===== src/rtl/ext_pkg.sv =====
// Shared definitions for the custom-opcode extension unit.
// Holds the operation select encoding (funct3), the control FSM states and
// the custom opcode value that the decode controller also matches on.
package ext_pkg;

  localparam logic [4:0] EXT_OPCODE = 5'b11011;

  // funct3 operation select
  typedef enum logic [2:0] {
    EXT_MULL  = 3'd0,
    EXT_MULHU = 3'd1,
    EXT_DIVU  = 3'd2,
    EXT_REMU  = 3'd3,
    EXT_CPOP  = 3'd4,
    EXT_CLZ   = 3'd5,
    EXT_ROL   = 3'd6,
    EXT_RSVD  = 3'd7
  } ext_op_e;

  typedef enum logic [1:0] {
    IDLE = 2'd0,
    BUSY = 2'd1,
    DONE = 2'd2
  } ext_state_e;

  // Multiply and divide ops run on the radix-2 step engine
  function automatic logic is_iterative(ext_op_e op);
    return (op == EXT_MULL) || (op == EXT_MULHU) ||
           (op == EXT_DIVU) || (op == EXT_REMU);
  endfunction

endpackage


===== src/rtl/ext_iter_datapath.sv =====
// Radix-2 multiply/divide step engine with one shared adder/subtractor.
// Ports:
//   clk, rst_n       clock, synchronous active-low reset
//   start_i          load operands for a new operation (sel_i, a_i, b_i)
//   step_i           perform one iteration
//   sel_i            MULL / MULHU / DIVU / REMU
//   a_i, b_i         operands A and B
//   result_c_o       value the selected result will hold after this step
//   done_c_o         this step is the last one (counter at XLEN-1)
module ext_iter_datapath
  import ext_pkg::*;
#(
  parameter int unsigned XLEN  = 32,
  parameter int unsigned CNT_W = $clog2(XLEN)
) (
  input  logic            clk,
  input  logic            rst_n,
  input  logic            start_i,
  input  logic            step_i,
  input  ext_op_e         sel_i,
  input  logic [XLEN-1:0] a_i,
  input  logic [XLEN-1:0] b_i,
  output logic [XLEN-1:0] result_c_o,
  output logic            done_c_o
);

  // hi/lo form the 2*XLEN multiply accumulator; for divide hi is the
  // remainder and lo shifts the dividend out while the quotient shifts in.
  logic [XLEN-1:0]  hi_q, hi_d, lo_q, lo_d, opnd_q, opnd_d;
  logic             is_div_q, is_div_d, hi_sel_q, hi_sel_d;
  logic [CNT_W-1:0] cnt_q, cnt_d;
  logic [XLEN:0]    part_rem, mul_sum;
  logic [XLEN+1:0]  add_a, add_b, sum;

  // Shared adder: hi + A for multiply, partial remainder - B for divide
  always_comb begin
    part_rem = {hi_q, lo_q[XLEN-1]};
    add_a    = is_div_q ? {1'b0, part_rem} : {2'b00, hi_q};
    add_b    = {2'b00, opnd_q} ^ {(XLEN+2){is_div_q}};
    sum      = add_a + add_b + (XLEN+2)'(is_div_q);
  end

  // Step sequencing
  always_comb begin
    hi_d     = hi_q;
    lo_d     = lo_q;
    opnd_d   = opnd_q;
    is_div_d = is_div_q;
    hi_sel_d = hi_sel_q;
    cnt_d    = cnt_q;
    mul_sum  = {1'b0, hi_q};
    if (start_i) begin
      is_div_d = (sel_i == EXT_DIVU) || (sel_i == EXT_REMU);
      hi_sel_d = (sel_i == EXT_MULHU) || (sel_i == EXT_REMU);
      hi_d     = '0;
      lo_d     = is_div_d ? a_i : b_i;
      opnd_d   = is_div_d ? b_i : a_i;
      cnt_d    = '0;
    end else if (step_i) begin
      cnt_d = cnt_q + CNT_W'(1);
      if (is_div_q) begin
        // Restoring: keep the difference only when it did not go negative
        lo_d = {lo_q[XLEN-2:0], ~sum[XLEN+1]};
        hi_d = sum[XLEN+1] ? part_rem[XLEN-1:0] : sum[XLEN-1:0];
      end else begin
        if (lo_q[0]) mul_sum = sum[XLEN:0];
        hi_d = mul_sum[XLEN:1];
        lo_d = {mul_sum[0], lo_q[XLEN-1:1]};
      end
    end
  end

  assign done_c_o   = (cnt_q == CNT_W'(XLEN - 1));
  assign result_c_o = hi_sel_q ? hi_d : lo_d;

  always_ff @(posedge clk) begin
    if (!rst_n) begin
      hi_q     <= '0;
      lo_q     <= '0;
      opnd_q   <= '0;
      is_div_q <= 1'b0;
      hi_sel_q <= 1'b0;
      cnt_q    <= '0;
    end else begin
      hi_q     <= hi_d;
      lo_q     <= lo_d;
      opnd_q   <= opnd_d;
      is_div_q <= is_div_d;
      hi_sel_q <= hi_sel_d;
      cnt_q    <= cnt_d;
    end
  end

endmodule


===== src/rtl/extension_unit.sv =====
// Execution unit for the custom opcode: multiply/divide (iterative) and
// CPOP/CLZ/ROL (single-cycle), with request/response handshakes.
// Ports:
//   clk, rst_n                  clock, synchronous active-low reset
//   flush                       abort any in-flight operation
//   req_valid/req_ready         request handshake
//   req_sel, req_rs1, req_rs2   funct3 select and operands
//   req_rd                      destination tag
//   resp_valid/resp_ready       response handshake
//   resp_data, resp_rd          result and echoed tag
//   resp_illegal                reserved select was used
//   busy                        operation in flight or result pending
module extension_unit
  import ext_pkg::*;
#(
  parameter int unsigned XLEN  = 32,
  parameter int unsigned CNT_W = $clog2(XLEN)
) (
  input  logic            clk,
  input  logic            rst_n,
  input  logic            flush,
  input  logic            req_valid,
  output logic            req_ready,
  input  logic [2:0]      req_sel,
  input  logic [XLEN-1:0] req_rs1,
  input  logic [XLEN-1:0] req_rs2,
  input  logic [4:0]      req_rd,
  output logic            resp_valid,
  input  logic            resp_ready,
  output logic [XLEN-1:0] resp_data,
  output logic [4:0]      resp_rd,
  output logic            resp_illegal,
  output logic            busy
);

  ext_state_e       state_q, state_d;
  logic [XLEN-1:0]  data_q, data_d;
  logic [4:0]       rd_q, rd_d;
  logic             ill_q, ill_d;
  logic             valid_q, valid_d, ready_q, ready_d, busy_q, busy_d;

  ext_op_e          op;
  logic             dp_start, dp_step, dp_done;
  logic [XLEN-1:0]  dp_result;
  logic [CNT_W:0]   pop, clz;
  logic [CNT_W-1:0] shamt, rshamt;
  logic [XLEN-1:0]  rol, single_res;

  assign op = ext_op_e'(req_sel);

  ext_iter_datapath #(
    .XLEN  (XLEN),
    .CNT_W (CNT_W)
  ) u_iter (
    .clk        (clk),
    .rst_n      (rst_n),
    .start_i    (dp_start),
    .step_i     (dp_step),
    .sel_i      (op),
    .a_i        (req_rs1),
    .b_i        (req_rs2),
    .result_c_o (dp_result),
    .done_c_o   (dp_done)
  );

  // Single-cycle operations on the raw request operands
  always_comb begin
    pop = '0;
    clz = (CNT_W+1)'(XLEN);
    for (int i = 0; i < int'(XLEN); i++) begin
      pop = pop + (CNT_W+1)'(req_rs1[i]);
      if (req_rs1[i]) clz = (CNT_W+1)'(int'(XLEN) - 1 - i);
    end
    // XLEN is a power of two, so XLEN - shamt wraps to -shamt in CNT_W bits
    shamt  = req_rs2[CNT_W-1:0];
    rshamt = CNT_W'(0) - shamt;
    rol    = (shamt == '0) ? req_rs1 : ((req_rs1 << shamt) | (req_rs1 >> rshamt));
    case (op)
      EXT_CPOP: single_res = XLEN'(pop);
      EXT_CLZ:  single_res = XLEN'(clz);
      EXT_ROL:  single_res = rol;
      default:  single_res = '0;
    endcase
  end

  // Control FSM; flush overrides every other input
  always_comb begin
    state_d  = state_q;
    data_d   = data_q;
    rd_d     = rd_q;
    ill_d    = ill_q;
    dp_start = 1'b0;
    dp_step  = 1'b0;
    if (flush) begin
      state_d = IDLE;
    end else begin
      case (state_q)
        IDLE: begin
          if (req_valid) begin
            rd_d  = req_rd;
            ill_d = (op == EXT_RSVD);
            if (is_iterative(op)) begin
              dp_start = 1'b1;
              state_d  = BUSY;
            end else begin
              data_d  = single_res;
              state_d = DONE;
            end
          end
        end
        BUSY: begin
          dp_step = 1'b1;
          if (dp_done) begin
            data_d  = dp_result;
            state_d = DONE;
          end
        end
        DONE: begin
          if (resp_ready) state_d = IDLE;
        end
        default: state_d = IDLE;
      endcase
    end
    valid_d = (state_d == DONE);
    busy_d  = (state_d != IDLE);
    ready_d = (state_d == IDLE);
  end

  always_ff @(posedge clk) begin
    if (!rst_n) begin
      state_q <= IDLE;
      data_q  <= '0;
      rd_q    <= '0;
      ill_q   <= 1'b0;
      valid_q <= 1'b0;
      ready_q <= 1'b0;
      busy_q  <= 1'b0;
    end else begin
      state_q <= state_d;
      data_q  <= data_d;
      rd_q    <= rd_d;
      ill_q   <= ill_d;
      valid_q <= valid_d;
      ready_q <= ready_d;
      busy_q  <= busy_d;
    end
  end

  assign req_ready    = ready_q;
  assign resp_valid   = valid_q;
  assign resp_data    = data_q;
  assign resp_rd      = rd_q;
  assign resp_illegal = ill_q;
  assign busy         = busy_q;

endmodule


===== config.mk =====
export PLATFORM = ihp-sg13g2
export DESIGN_NAME = extension_unit
export DESIGN_NICKNAME = d
export VERILOG_FILES = /design/src/rtl/ext_pkg.sv /design/src/rtl/ext_iter_datapath.sv /design/src/rtl/extension_unit.sv
export SDC_FILE = /design/constraint.sdc
export NUM_CORES = 1
export LEC_CHECK = 0
export BUFFER_PORTS_ARGS = -buffer_cell sg13g2_buf_4
export CORE_MARGIN = 25
export CORE_UTILIZATION = 35
export DETAILED_ROUTE_END_ITERATION = 7
export PLACE_DENSITY_LB_ADDON = 0.3
export SYNTH_ARGS = -nofsm -noshare
export SYNTH_HDL_FRONTEND = slang
export SYNTH_SLANG_ARGS = --single-unit

===== constraint.sdc =====
create_clock -name clk -period 4.5 [get_ports clk]
set_input_delay 0.675 -clock clk [delete_from_list [all_inputs] [get_ports clk]]
set_output_delay 0.675 -clock clk [all_outputs]
set_load 0.01 [all_outputs]

# After elaboration in Yosys (flattened, before gate mapping)
# Cells that the tools add are included.
[totals] register_bits=146 latch_bits=0 mem_bits_rw=0 romBits=0 out_inout_bits=41 elab_cells=145 mem_count=0
[classes] n_addsub=35 mul=0 div_mod_pow=0 order_cmp=0 eq_ne=14 shift=2 muxes=62 bitwise_logic=5 reduce_logical=14
[ops] op="2-to-1 mux 32 bit" n=14
[ops] op="2-to-1 mux 6 bit" n=32
[ops] op="adder 6 x 1 -> 6 bit" n=26
[ops] op="case mux 32 bit (3 select lines)" n=1
[ops] op="2-to-1 mux 33 bit" n=2
[ops] op="case mux 32 bit (2 select lines)" n=1
[ops] op="adder 34 x 1 -> 34 bit" n=1
[ops] op="adder 34 bit" n=1
[ops] op="bitwise XOR 32 x 34 -> 34 bit" n=1
[ops] op="bitwise OR 32 bit" n=1
[ops] op="left shift 32 x 5 -> 32 bit" n=1
[ops] op="right shift 32 x 5 -> 32 bit" n=1
[ops] op="equality test 3 bit (second input constant)" n=4
[ops] op="2-to-1 mux 2 bit" n=5
[ops] op="adder 5 x 1 -> 6 bit" n=1
[ops] op="equality test 3 x 2 -> 1 bit (second input constant)" n=2
[ops] op="2-to-1 mux 1 bit" n=6
[ops] op="!= test 2 bit (second input constant)" n=3
[ops] op="case mux 2 bit (3 select lines)" n=1
[ops] op="adder 4 x 1 -> 5 bit" n=1
[ops] op="adder 5 x 1 -> 5 bit (second input constant)" n=1
[ops] op="equality test 5 bit (second input constant)" n=1
[ops] op="zero test 5 bit" n=1
[ops] op="logical OR 1 bit" n=5
[ops] op="other kinds (14)" n=19

# Depth between registers and ports, before layout
# Gate-level depths: netlist of run 1.
[logic_depth] depth_word=36 depth_mapped=21

# Hierarchy
# Synthesis of run 1 repeated with hierarchy kept, for this count alone.
[hier_totals] hier_cells=2758 hier_area_um2=33549.5
[by_module_without_submodules] mod="ext_iter_datapath" n_inst=1 cells_each=1720 area_each_um2=21252.5
[by_module_without_submodules] mod="extension_unit" n_inst=1 cells_each=1038 area_each_um2=12296.9

# Least setup slack after synthesis of run 1
# Ideal clock, no wire load.
[synth_timing] path_type="input -> register" startpoint="in req_rs1[7]" endpoint="reg data_q[3], in the netlist resp_data[3]" setup_time_ps=139 t_arrival_ps=2781 required_time_ps=4361 path_slack_ps=1581 path_stages=18 n_path_buf=4 path_cell_list="buf_2 > xnor2_1 > buf_2 > mux2_1 > buf_2 > a22oi_1 > nand4_1 > xor2_1 > nand2b_1 > a21oi_1 > xnor2_1 > xnor2_1 > xor2_1 > a221oi_1 > buf_4 > a21o_2 > nand3_1 > a221oi_1"
[synth_via] elab_chain_len=29
[synth_rtl] item="start, declared" line="extension_unit.sv:25" rtl="input logic [XLEN-1:0] req_rs1,"
[synth_rtl] item="adder 6 x 1 -> 6 bit or 2-to-1 mux 6 bit (tied branches) (25 in series)" line="extension_unit.sv:71, extension_unit.sv:72"
[synth_rtl] item="case mux 32 bit (3 select lines) (*)" line="extension_unit.sv:78" rtl="case (op)"
[synth_rtl] item="2-to-1 mux 32 bit (*)" line="extension_unit.sv:102" rtl="if (is_iterative(op)) begin"
[synth_rtl] item="2-to-1 mux 32 bit (*)" line="extension_unit.sv:99" rtl="if (req_valid) begin"
[synth_rtl] item="case mux 32 bit (2 select lines) (*)" line="extension_unit.sv:97" rtl="case (state_q)"
[synth_rtl] item="end signal, assigned" line="extension_unit.sv:140" rtl="data_q <= data_d;"
[synth_rtl] item="end, declared" line="extension_unit.sv:37" rtl="logic [XLEN-1:0] data_q, data_d;"
# Every way passes the cells marked *; elsewhere a longest branch is shown, timed or not. The select of a mux whose other input is x is not followed.
# A chain may end at the register's enable or synchronous reset.

# Final worst setup path of run 1
[layout_timing] startpoint="reg u_iter.is_div_q" endpoint="reg data_q[20], in the netlist resp_data[20]"
[layout_via] elab_chain_len=10
[layout_rtl] item="start, declared" line="ext_iter_datapath.sv:30" rtl="logic is_div_q, is_div_d, hi_sel_q, hi_sel_d;"
[layout_rtl] item="start signal, assigned" line="ext_iter_datapath.sv:88" rtl="is_div_q <= is_div_d;"
[layout_rtl] item="2-to-1 mux 33 bit or bitwise XOR 32 x 34 -> 34 bit (tied branches)" line="ext_iter_datapath.sv:38, ext_iter_datapath.sv:39"
[layout_rtl] item="adder 34 bit" line="ext_iter_datapath.sv:40" rtl="sum = add_a + add_b + (XLEN+2)'(is_div_q);"
[layout_rtl] item="adder 34 x 1 -> 34 bit" line="ext_iter_datapath.sv:40"
[layout_rtl] item="2-to-1 mux 33 bit or 2-to-1 mux 32 bit (tied branches)" line="ext_iter_datapath.sv:66, ext_iter_datapath.sv:64"
[layout_rtl] item="2-to-1 mux 32 bit" line="ext_iter_datapath.sv:61" rtl="if (is_div_q) begin"
[layout_rtl] item="2-to-1 mux 32 bit" line="ext_iter_datapath.sv:59" rtl="end else if (step_i) begin"
[layout_rtl] item="2-to-1 mux 32 bit" line="ext_iter_datapath.sv:52" rtl="if (start_i) begin"
[layout_rtl] item="2-to-1 mux 32 bit (*)" line="ext_iter_datapath.sv:74" rtl="assign result_c_o = hi_sel_q ? hi_d : lo_d;"
[layout_rtl] item="2-to-1 mux 32 bit (*)" line="extension_unit.sv:113" rtl="if (dp_done) begin"
[layout_rtl] item="case mux 32 bit (2 select lines) (*)" line="extension_unit.sv:97"
# Marked as above.

==> flow_summary.toml, run 1 <==
[detailed_routing]
drt-initial-drc-count = 1807
vias = 19741
avgRoutedWirePerCell_um = 33.5
highest_layer = "Metal5"
dr_wl_metal3_mm = 41.5
drc = 0
via_per_inst = 6.87
dr.pass1.iters = 5
wl_metal2_mm = 46.5
route.metal4.wl_mm = 7.91
wirelength_mm = 96.1
ant_nets = 0

[placed_design]
dpl_cell_area_um2 = 33600
dpl_worst_slack_ns = 0.935
io_buffers = 117
gp_congestion = 0.537
dp.cells = 2808
hpwlAfterDp_mm = 81.4

[worst_setup_path]
ff2ff_path_depth = 20
path_class = "flip-flop to flip-flop"
startpoint_type = "flip-flop"
path_buf_inv = 6
max_stage_delay_ns = 0.36
cp-endpoint = "resp_data[20]"
r2r_slack_ns = 0.94
arrival_ns = 3.70
cp_slowest_cell = "a221oi_1"
cp_top_family = "compound AO/OA/AOI/OAI gates"
r2r_start = "u_iter.is_div_q"
crit_path_frequent_cell = "buf_1"
crit_cells = 20
endpoint_kind = "flip-flop"
crit_start = "u_iter.is_div_q"
worstPathCellList = "buf_1 -> buf_1 -> buf_1 -> buf_1 -> and2_1 -> a221oi_1 -> nor3_1 -> o21ai_1 -> a21o_1 -> a21oi_1 -> o21ai_1 -> a221oi_1 -> o21ai_1 -> a21oi_1 -> buf_1 -> buf_1 -> nand2_1 -> nand3_1 -> nand3_1 -> a221oi_1"
path_max_fanout = 8
crit_required_ns = 4.65
timing.rr.end = "resp_data[20]"

[power_and_ir_drop]
ir_worst_vdd_v = 0.00618
combPwrFrac_pct = 24.1
powerDensity_nw_per_um2 = 147
p_seq_share_pct = 34.7
switching_share_pct = 26.1
power.internal_mw = 3.89
p_leak_nw = 3510
finalPower_mw = 5.27
clkPwrFrac_pct = 41.2
switching_power_mw = 1.37

[yosys]
synth_xor_area_share_pct = 5.93
ys_ff_latch = 145
yosysWarningCount = 1
synth_cells = 2591
synth_mux_area_share_pct = 12.4
yosysSeqAreaShare_pct = 22.5
syn_avg_cell_area_um2 = 12.2
synth-simple-area-share_pct = 25.3
synth_compound_area_share_pct = 23.9
ys_types = 38
synth_comb_area_leader = "simple AND/OR/NAND/NOR gates"
syn-cell-area_um2 = 31600

[sta]
setup_tns_ns = 0
worst_slack_ns = 0.941
finClkSkew_ns = 0.0404
slew_violations = 0
setup_viol_count_final = 0
max_slew_margin_pct = 74.8
rsz0062_at_grt = "false"
drv_fanout = 1
clock.fmax_mhz = 281
worstMarginPinSlew_ns = 0.633
hold_slack_ns = 0.303
layout_min_cycle_time_ns = 3.56
hold_violations = 0
period_share_pct = 79.1

[die]
taps = 0
core_um2 = 89400
die_area_um2 = 123000
die_w_um = 350
placementRows = 79
io-pin-count = 118
die_h_um = 350
initial_utilization_pct = 35.3

[cells_and_area]
postLayoutCoreUtil_pct = 40.2
layoutNonFillerInstCount = 2872
final_net_count = 2936
antenna_cells = 0
syn2layout_area_growth_pct = 13.9
layout-drive-gt1-share_pct = 6.13
design_area_um2 = 35900

[grt]
grt_pass1_wl_mm = 140
antenna_found_initial = 0
grt_max_degree = 17
grt-ovfl-total = 0
track_usage_pct = 9.97
grt_pass1_vias = 18331

[clock_tree]
cts-root-buf = "buf_16"
path_clk_slew_ns = 0.02
htreeDepth = 5
cts_tree = "done"
ctsHoldBuffers = 0
cts.sinks = 145
clock_latency_ns = 0.32
cts_buffers = 49
clock_path_buffers = 3
cts_setup_buffers = 0
cts_resized = 0

[min_path]
hold_class = "flip-flop to flip-flop"

[job]
maxCapViolCount = 0

[status]
violations = "fanout limit"
outcome = "finished, violations left"
-- final cells by class --
cell class	instances	area (µm²)
clock buffer	49	2220
clock inverter	15	81.6
tie	145	1050
sequential	145	7100
inverter	80	437
multi-input combinational	2044	21300
timing repair buffer	394	3710
fill	5777	53500
-- power by group through the flow --
stage | Sequential, mW | Clock [mW] | Combinational [mW]
floorplan | 1.83 | 0 | 0.988
global placement | 1.84 | 0 | 1.22
detailed placement | 1.84 | 0 | 1.24
CTS | 1.83 | 2.19 | 1.25
global route | 1.84 | 2.27 | 1.38
finish | 1.83 | 2.17 | 1.27
-- routing by layer --
| metal | global-route usage, % | up-vias |
|---|---|---|
| Metal5 | 0 | - |
| Metal4 | 0.387 | 20 |
| Metal3 | 15.4 | 1032 |
| Metal2 | 25.1 | 9257 |
| Metal1 | - | 9432 |
-- flip-flops by register name (all words and copies together) (netlist names) --
signal	cells
u_iter.is_div_q	1
u_iter.lo_q	32
req_ready	1
resp_illegal	1
busy	1
state_q	2
u_iter.opnd_q	32
resp_rd	5
resp_data	32
u_iter.hi_sel_q	1
u_iter.hi_q	32
u_iter.cnt_q	5
-- synthesized netlist by cell type, drive strengths merged --
library cell	n	area (µm²)
nand4	8	87.1
or4	1	14.5
tiehi	1	7.26
nand3b	11	140
mux4	31	1180
or3	8	102
and3	6	76.2
a221oi	76	1100
mux2	151	2740
buf	321	2690
nor3	57	532
nand3	55	499
xnor2	103	1500
dfrbpq	145	7100
o21ai	281	2550
nor2b	52	475
a21o	41	523
or2	22	200
and4	8	116
nand2b	45	408
nor2	278	2020
inv	80	437
and2	112	1020
xor2	26	377
nor4	12	142
a22oi	44	477
nand2	298	2160
a21oi	318	2900
-- how the worst min path moves through the flow --
stage | slack [ns] | start | endpoint | cells after the start
finish | 0.30 | u_iter.hi_q[0] | u_iter.hi_q[0] | 2
global route | 0.31 | u_iter.hi_q[0] | u_iter.hi_q[0] | 2
CTS | 0.30 | u_iter.hi_q[0] | u_iter.hi_q[0] | 2
detailed placement | 0.30 | u_iter.hi_q[0] | u_iter.hi_q[0] | 2
global placement | 0.29 | u_iter.hi_q[0] | u_iter.hi_q[0] | 2
floorplan | 0.31 | u_iter.cnt_q[0] | u_iter.cnt_q[0] | 2
-- tightest hold or removal path, cell delays in order, from the launching register on --
cell      delay [ns]
dfrbpq_1        0.17
nand2_1         0.03
a21oi_1         0.06
-- logic make-up (layout without fill, tap and decap cells) --
family | count (synthesis) | count (layout)
flops | 145 | 145
xor+xnor | 129 | 129
buf+inv | 401 | 538
compound gates | 760 | 760
simple gates | 973 | 973
other cells | 1 | 145
mux | 182 | 182
-- cell usage in the layout, fill, tap and decap left out --
cell type and n:
nor3_1 55, nor4_1 11, buf_4 117, or3_1 8, inv_1 94, mux2_1 151
nand4_1 8, nand2b_1 45, o21ai_1 281, mux4_1 31, nand3_1 55, a221oi_1 76
and2_1 112, a21oi_2 3, nor4_2 1, and4_1 8, a21oi_1 315, inv_2 1
or4_1 1, a21o_2 1, xnor2_1 103, buf_2 1, a22oi_1 44, buf_16 49
nand2_1 298, a21o_1 40, nor3_2 2, dfrbpq_1 145, buf_1 276, or2_1 22
nand3b_1 11, and3_1 6, tiehi 145, nor2b_2 1, nor2b_1 51, nor2_1 278
xor2_1 26
Note: power is estimated with default switching activity, not from simulation.
==> inputs of run 2 (changes only) <==
--- a/config.mk
+++ b/config.mk
@@ -5,6 +5,7 @@
 export SDC_FILE = /design/constraint.sdc
 export NUM_CORES = 1
 export LEC_CHECK = 0
+export ABC_AREA = 1
 export BUFFER_PORTS_ARGS = -buffer_cell sg13g2_buf_4
 export CORE_MARGIN = 25
 export CORE_UTILIZATION = 35
==> constraint.sdc (replaced) <==
create_clock -name clk -period 3.21 [get_ports clk]
set_input_delay 0.4815 -clock clk [delete_from_list [all_inputs] [get_ports clk]]
set_output_delay 0.4815 -clock clk [all_outputs]
set_load 0.01 [all_outputs]
==> flow_summary.toml, run 2 <==
[yosys]
syn_avg_cell_area_um2 = 11.2
synth.most_common_cell = "nand2_1"
synth_cells = 2616
synth_flop_cell = "dfrbpq_1"
ys_ff_latch = 145
ys_types = 37
syn-cell-area_um2 = 29200
netlist_top_cells_count = "nand2_1, a21oi_1, o21ai_1"
synth.top_cell.area_share_pct = 24.3
yosys-top-cells-area = "dfrbpq_1, nand2_1, a21oi_1, o21ai_1, nor2_1"
yosysSeqAreaShare_pct = 24.3
yosysWarningCount = 1
yosys.area.top_type = "dfrbpq_1"

[detailed_routing]
avgRoutedWirePerCell_um = 28.7
via_per_inst = 6.10
ant_nets = 0
wirelength_mm = 90.7
drc = 0
vias = 19247
drt-initial-drc-count = 1465
dr.pass1.iters = 5

[grt]
track_usage_pct = 10.0
antenna_found_initial = 0
grt_max_degree = 17
grt_pass1_wl_mm = 132
grt_pass1_vias = 18352
grt-ovfl-total = 0

[die]
placementRows = 76
core_um2 = 82900
die_h_um = 339
io-pin-count = 118
initial_utilization_pct = 35.3
die_w_um = 339
die_area_um2 = 115000
taps = 0

[job]
maxCapViolCount = 0

[sta]
setup_viol_count_final = 0
clock.fmax_mhz = 317
drv_fanout = 1
hold_violations = 0
worst_slack_ns = 0.0517
slew_violations = 0
hold_slack_ns = 0.287
finClkSkew_ns = 0.0200
rsz0062_at_grt = "true"
worstMarginPinSlew_ns = 0.344
layout_min_cycle_time_ns = 3.16
period_share_pct = 98.4
max_slew_margin_pct = 86.3

[worst_setup_path]
path_class = "flip-flop to flip-flop"
r2r_slack_ns = 0.05
crit_path_frequent_cell = "nand2_2"
arrival_ns = 3.33
endpoint_kind = "flip-flop"
crit_required_ns = 3.38
path_max_fanout = 6
ff2ff_path_depth = 43
max_stage_delay_ns = 0.21
startpoint_type = "flip-flop"
cp_slowest_cell = "dfrbpq_2"

[clock_tree]
cts-root-buf = "buf_16"
cts.sinks = 145
cts_tree = "done"
htreeDepth = 5
path_clk_slew_ns = 0.02
clock_path_buffers = 3
ctsHoldBuffers = 0
clock_latency_ns = 0.30
cts_buffers = 49

[cells_and_area]
final_net_count = 3220
design_area_um2 = 35300
syn2layout_area_growth_pct = 20.7
layout-drive-gt1-share_pct = 11.5
layout_common_cells = "nand2_1, a21oi_1, buf_1"
layout_commonest_cell = "nand2_1"
nFillCells = 5445
antenna_cells = 0

[min_path]
hold_class = "flip-flop to flip-flop"
hold_depth = 2

[placed_design]
hpwlAfterDp_mm = 77.3
io_buffers = 117
gp_congestion = 0.533
dpl_worst_slack_ns = -0.187
dpl_cell_area_um2 = 32400

[status]
outcome = "finished, violations left"
violations = "fanout limit"

[power_and_ir_drop]
powerDensity_nw_per_um2 = 220
finalPower_mw = 7.75
ir_worst_vdd_v = 0.0128
p_leak_nw = 3120
## run 2: worst paths after layout
kind	endpoint	from
worst min-delay path	resp_rd[2]	resp_rd[2]
worst max register to register	resp_data[0]	u_iter.is_div_q
worst max-delay path	resp_data[0]	u_iter.is_div_q
worst min register to register	resp_rd[2]	resp_rd[2]
## run 2: through the flow
| stage | instances | utilization, % | setup TNS [ns] |
|---|---|---|---|
| 2_1_floorplan | 2760 | - | 0 |
| 3_5_place_dp | 3077 | 39.1 | -1.03 |
| 3_3_place_gp | 3077 | 39.1 | -0.263 |
| 4_1_cts | 3148 | 42.0 | 0 |
| 5_1_grt | 3156 | 42.6 | -4.86 |
| 6_report | 3156 | 42.6 | 0 |
## run 2: worst max-delay path, delay by kind of cell (launching register included)
kind                   cells  cell delay (ns)
flip-flops                 1             0.21
AO/OA/AOI/OAI              3             0.39
buffers and inverters      4             0.41
AND/OR/NAND/NOR           35             1.93
XOR/XNOR                   1             0.13
## run 2: kinds of logic after synthesis
family	share of synthesized area, %
xor gates and xnor gates	5.36
other	0.0248
and+or+nand+nor	30.7
DFF	24.3
buffers and inverters	13.9
muxes	1.18
AOI/OAI and AO/OA	24.5
## run 2: area by class of cell
cell class	count	area [µm²]	area share, %
multi-input combinational	2027	18400	52.2
sequential	145	7110	20.1
timing repair buffer	550	5100	14.5
clock buffer	49	2220	6.30
inverter	225	1290	3.65
tie	145	1050	2.98
clock inverter	15	81.6	0.231
## run 2: layer usage
layer | share of wire [%] | up-vias | GRT usage [%] | wire (µm)
Metal1 | - | 9536 | - | -
Metal2 | 48 | 8861 | 24.6 | 43800
Metal3 | 43 | 836 | 15.4 | 38800
Metal4 | 8.8 | 14 | 1.07 | 7960
Metal5 | 0.049 | - | 0 | 44
## run 2: power by group
group	switching [mW]	internal, mW	total [mW]
Combinational	1.29	0.810	2.10
Clock	0.824	2.22	3.05
Sequential	0.0492	2.55	2.60
## run 2: timing repair
action,CTS,global route
resized for setup,10,102
endpoints found under the setup margin,39,65
pin swaps,4,22
setup buffers,8,15
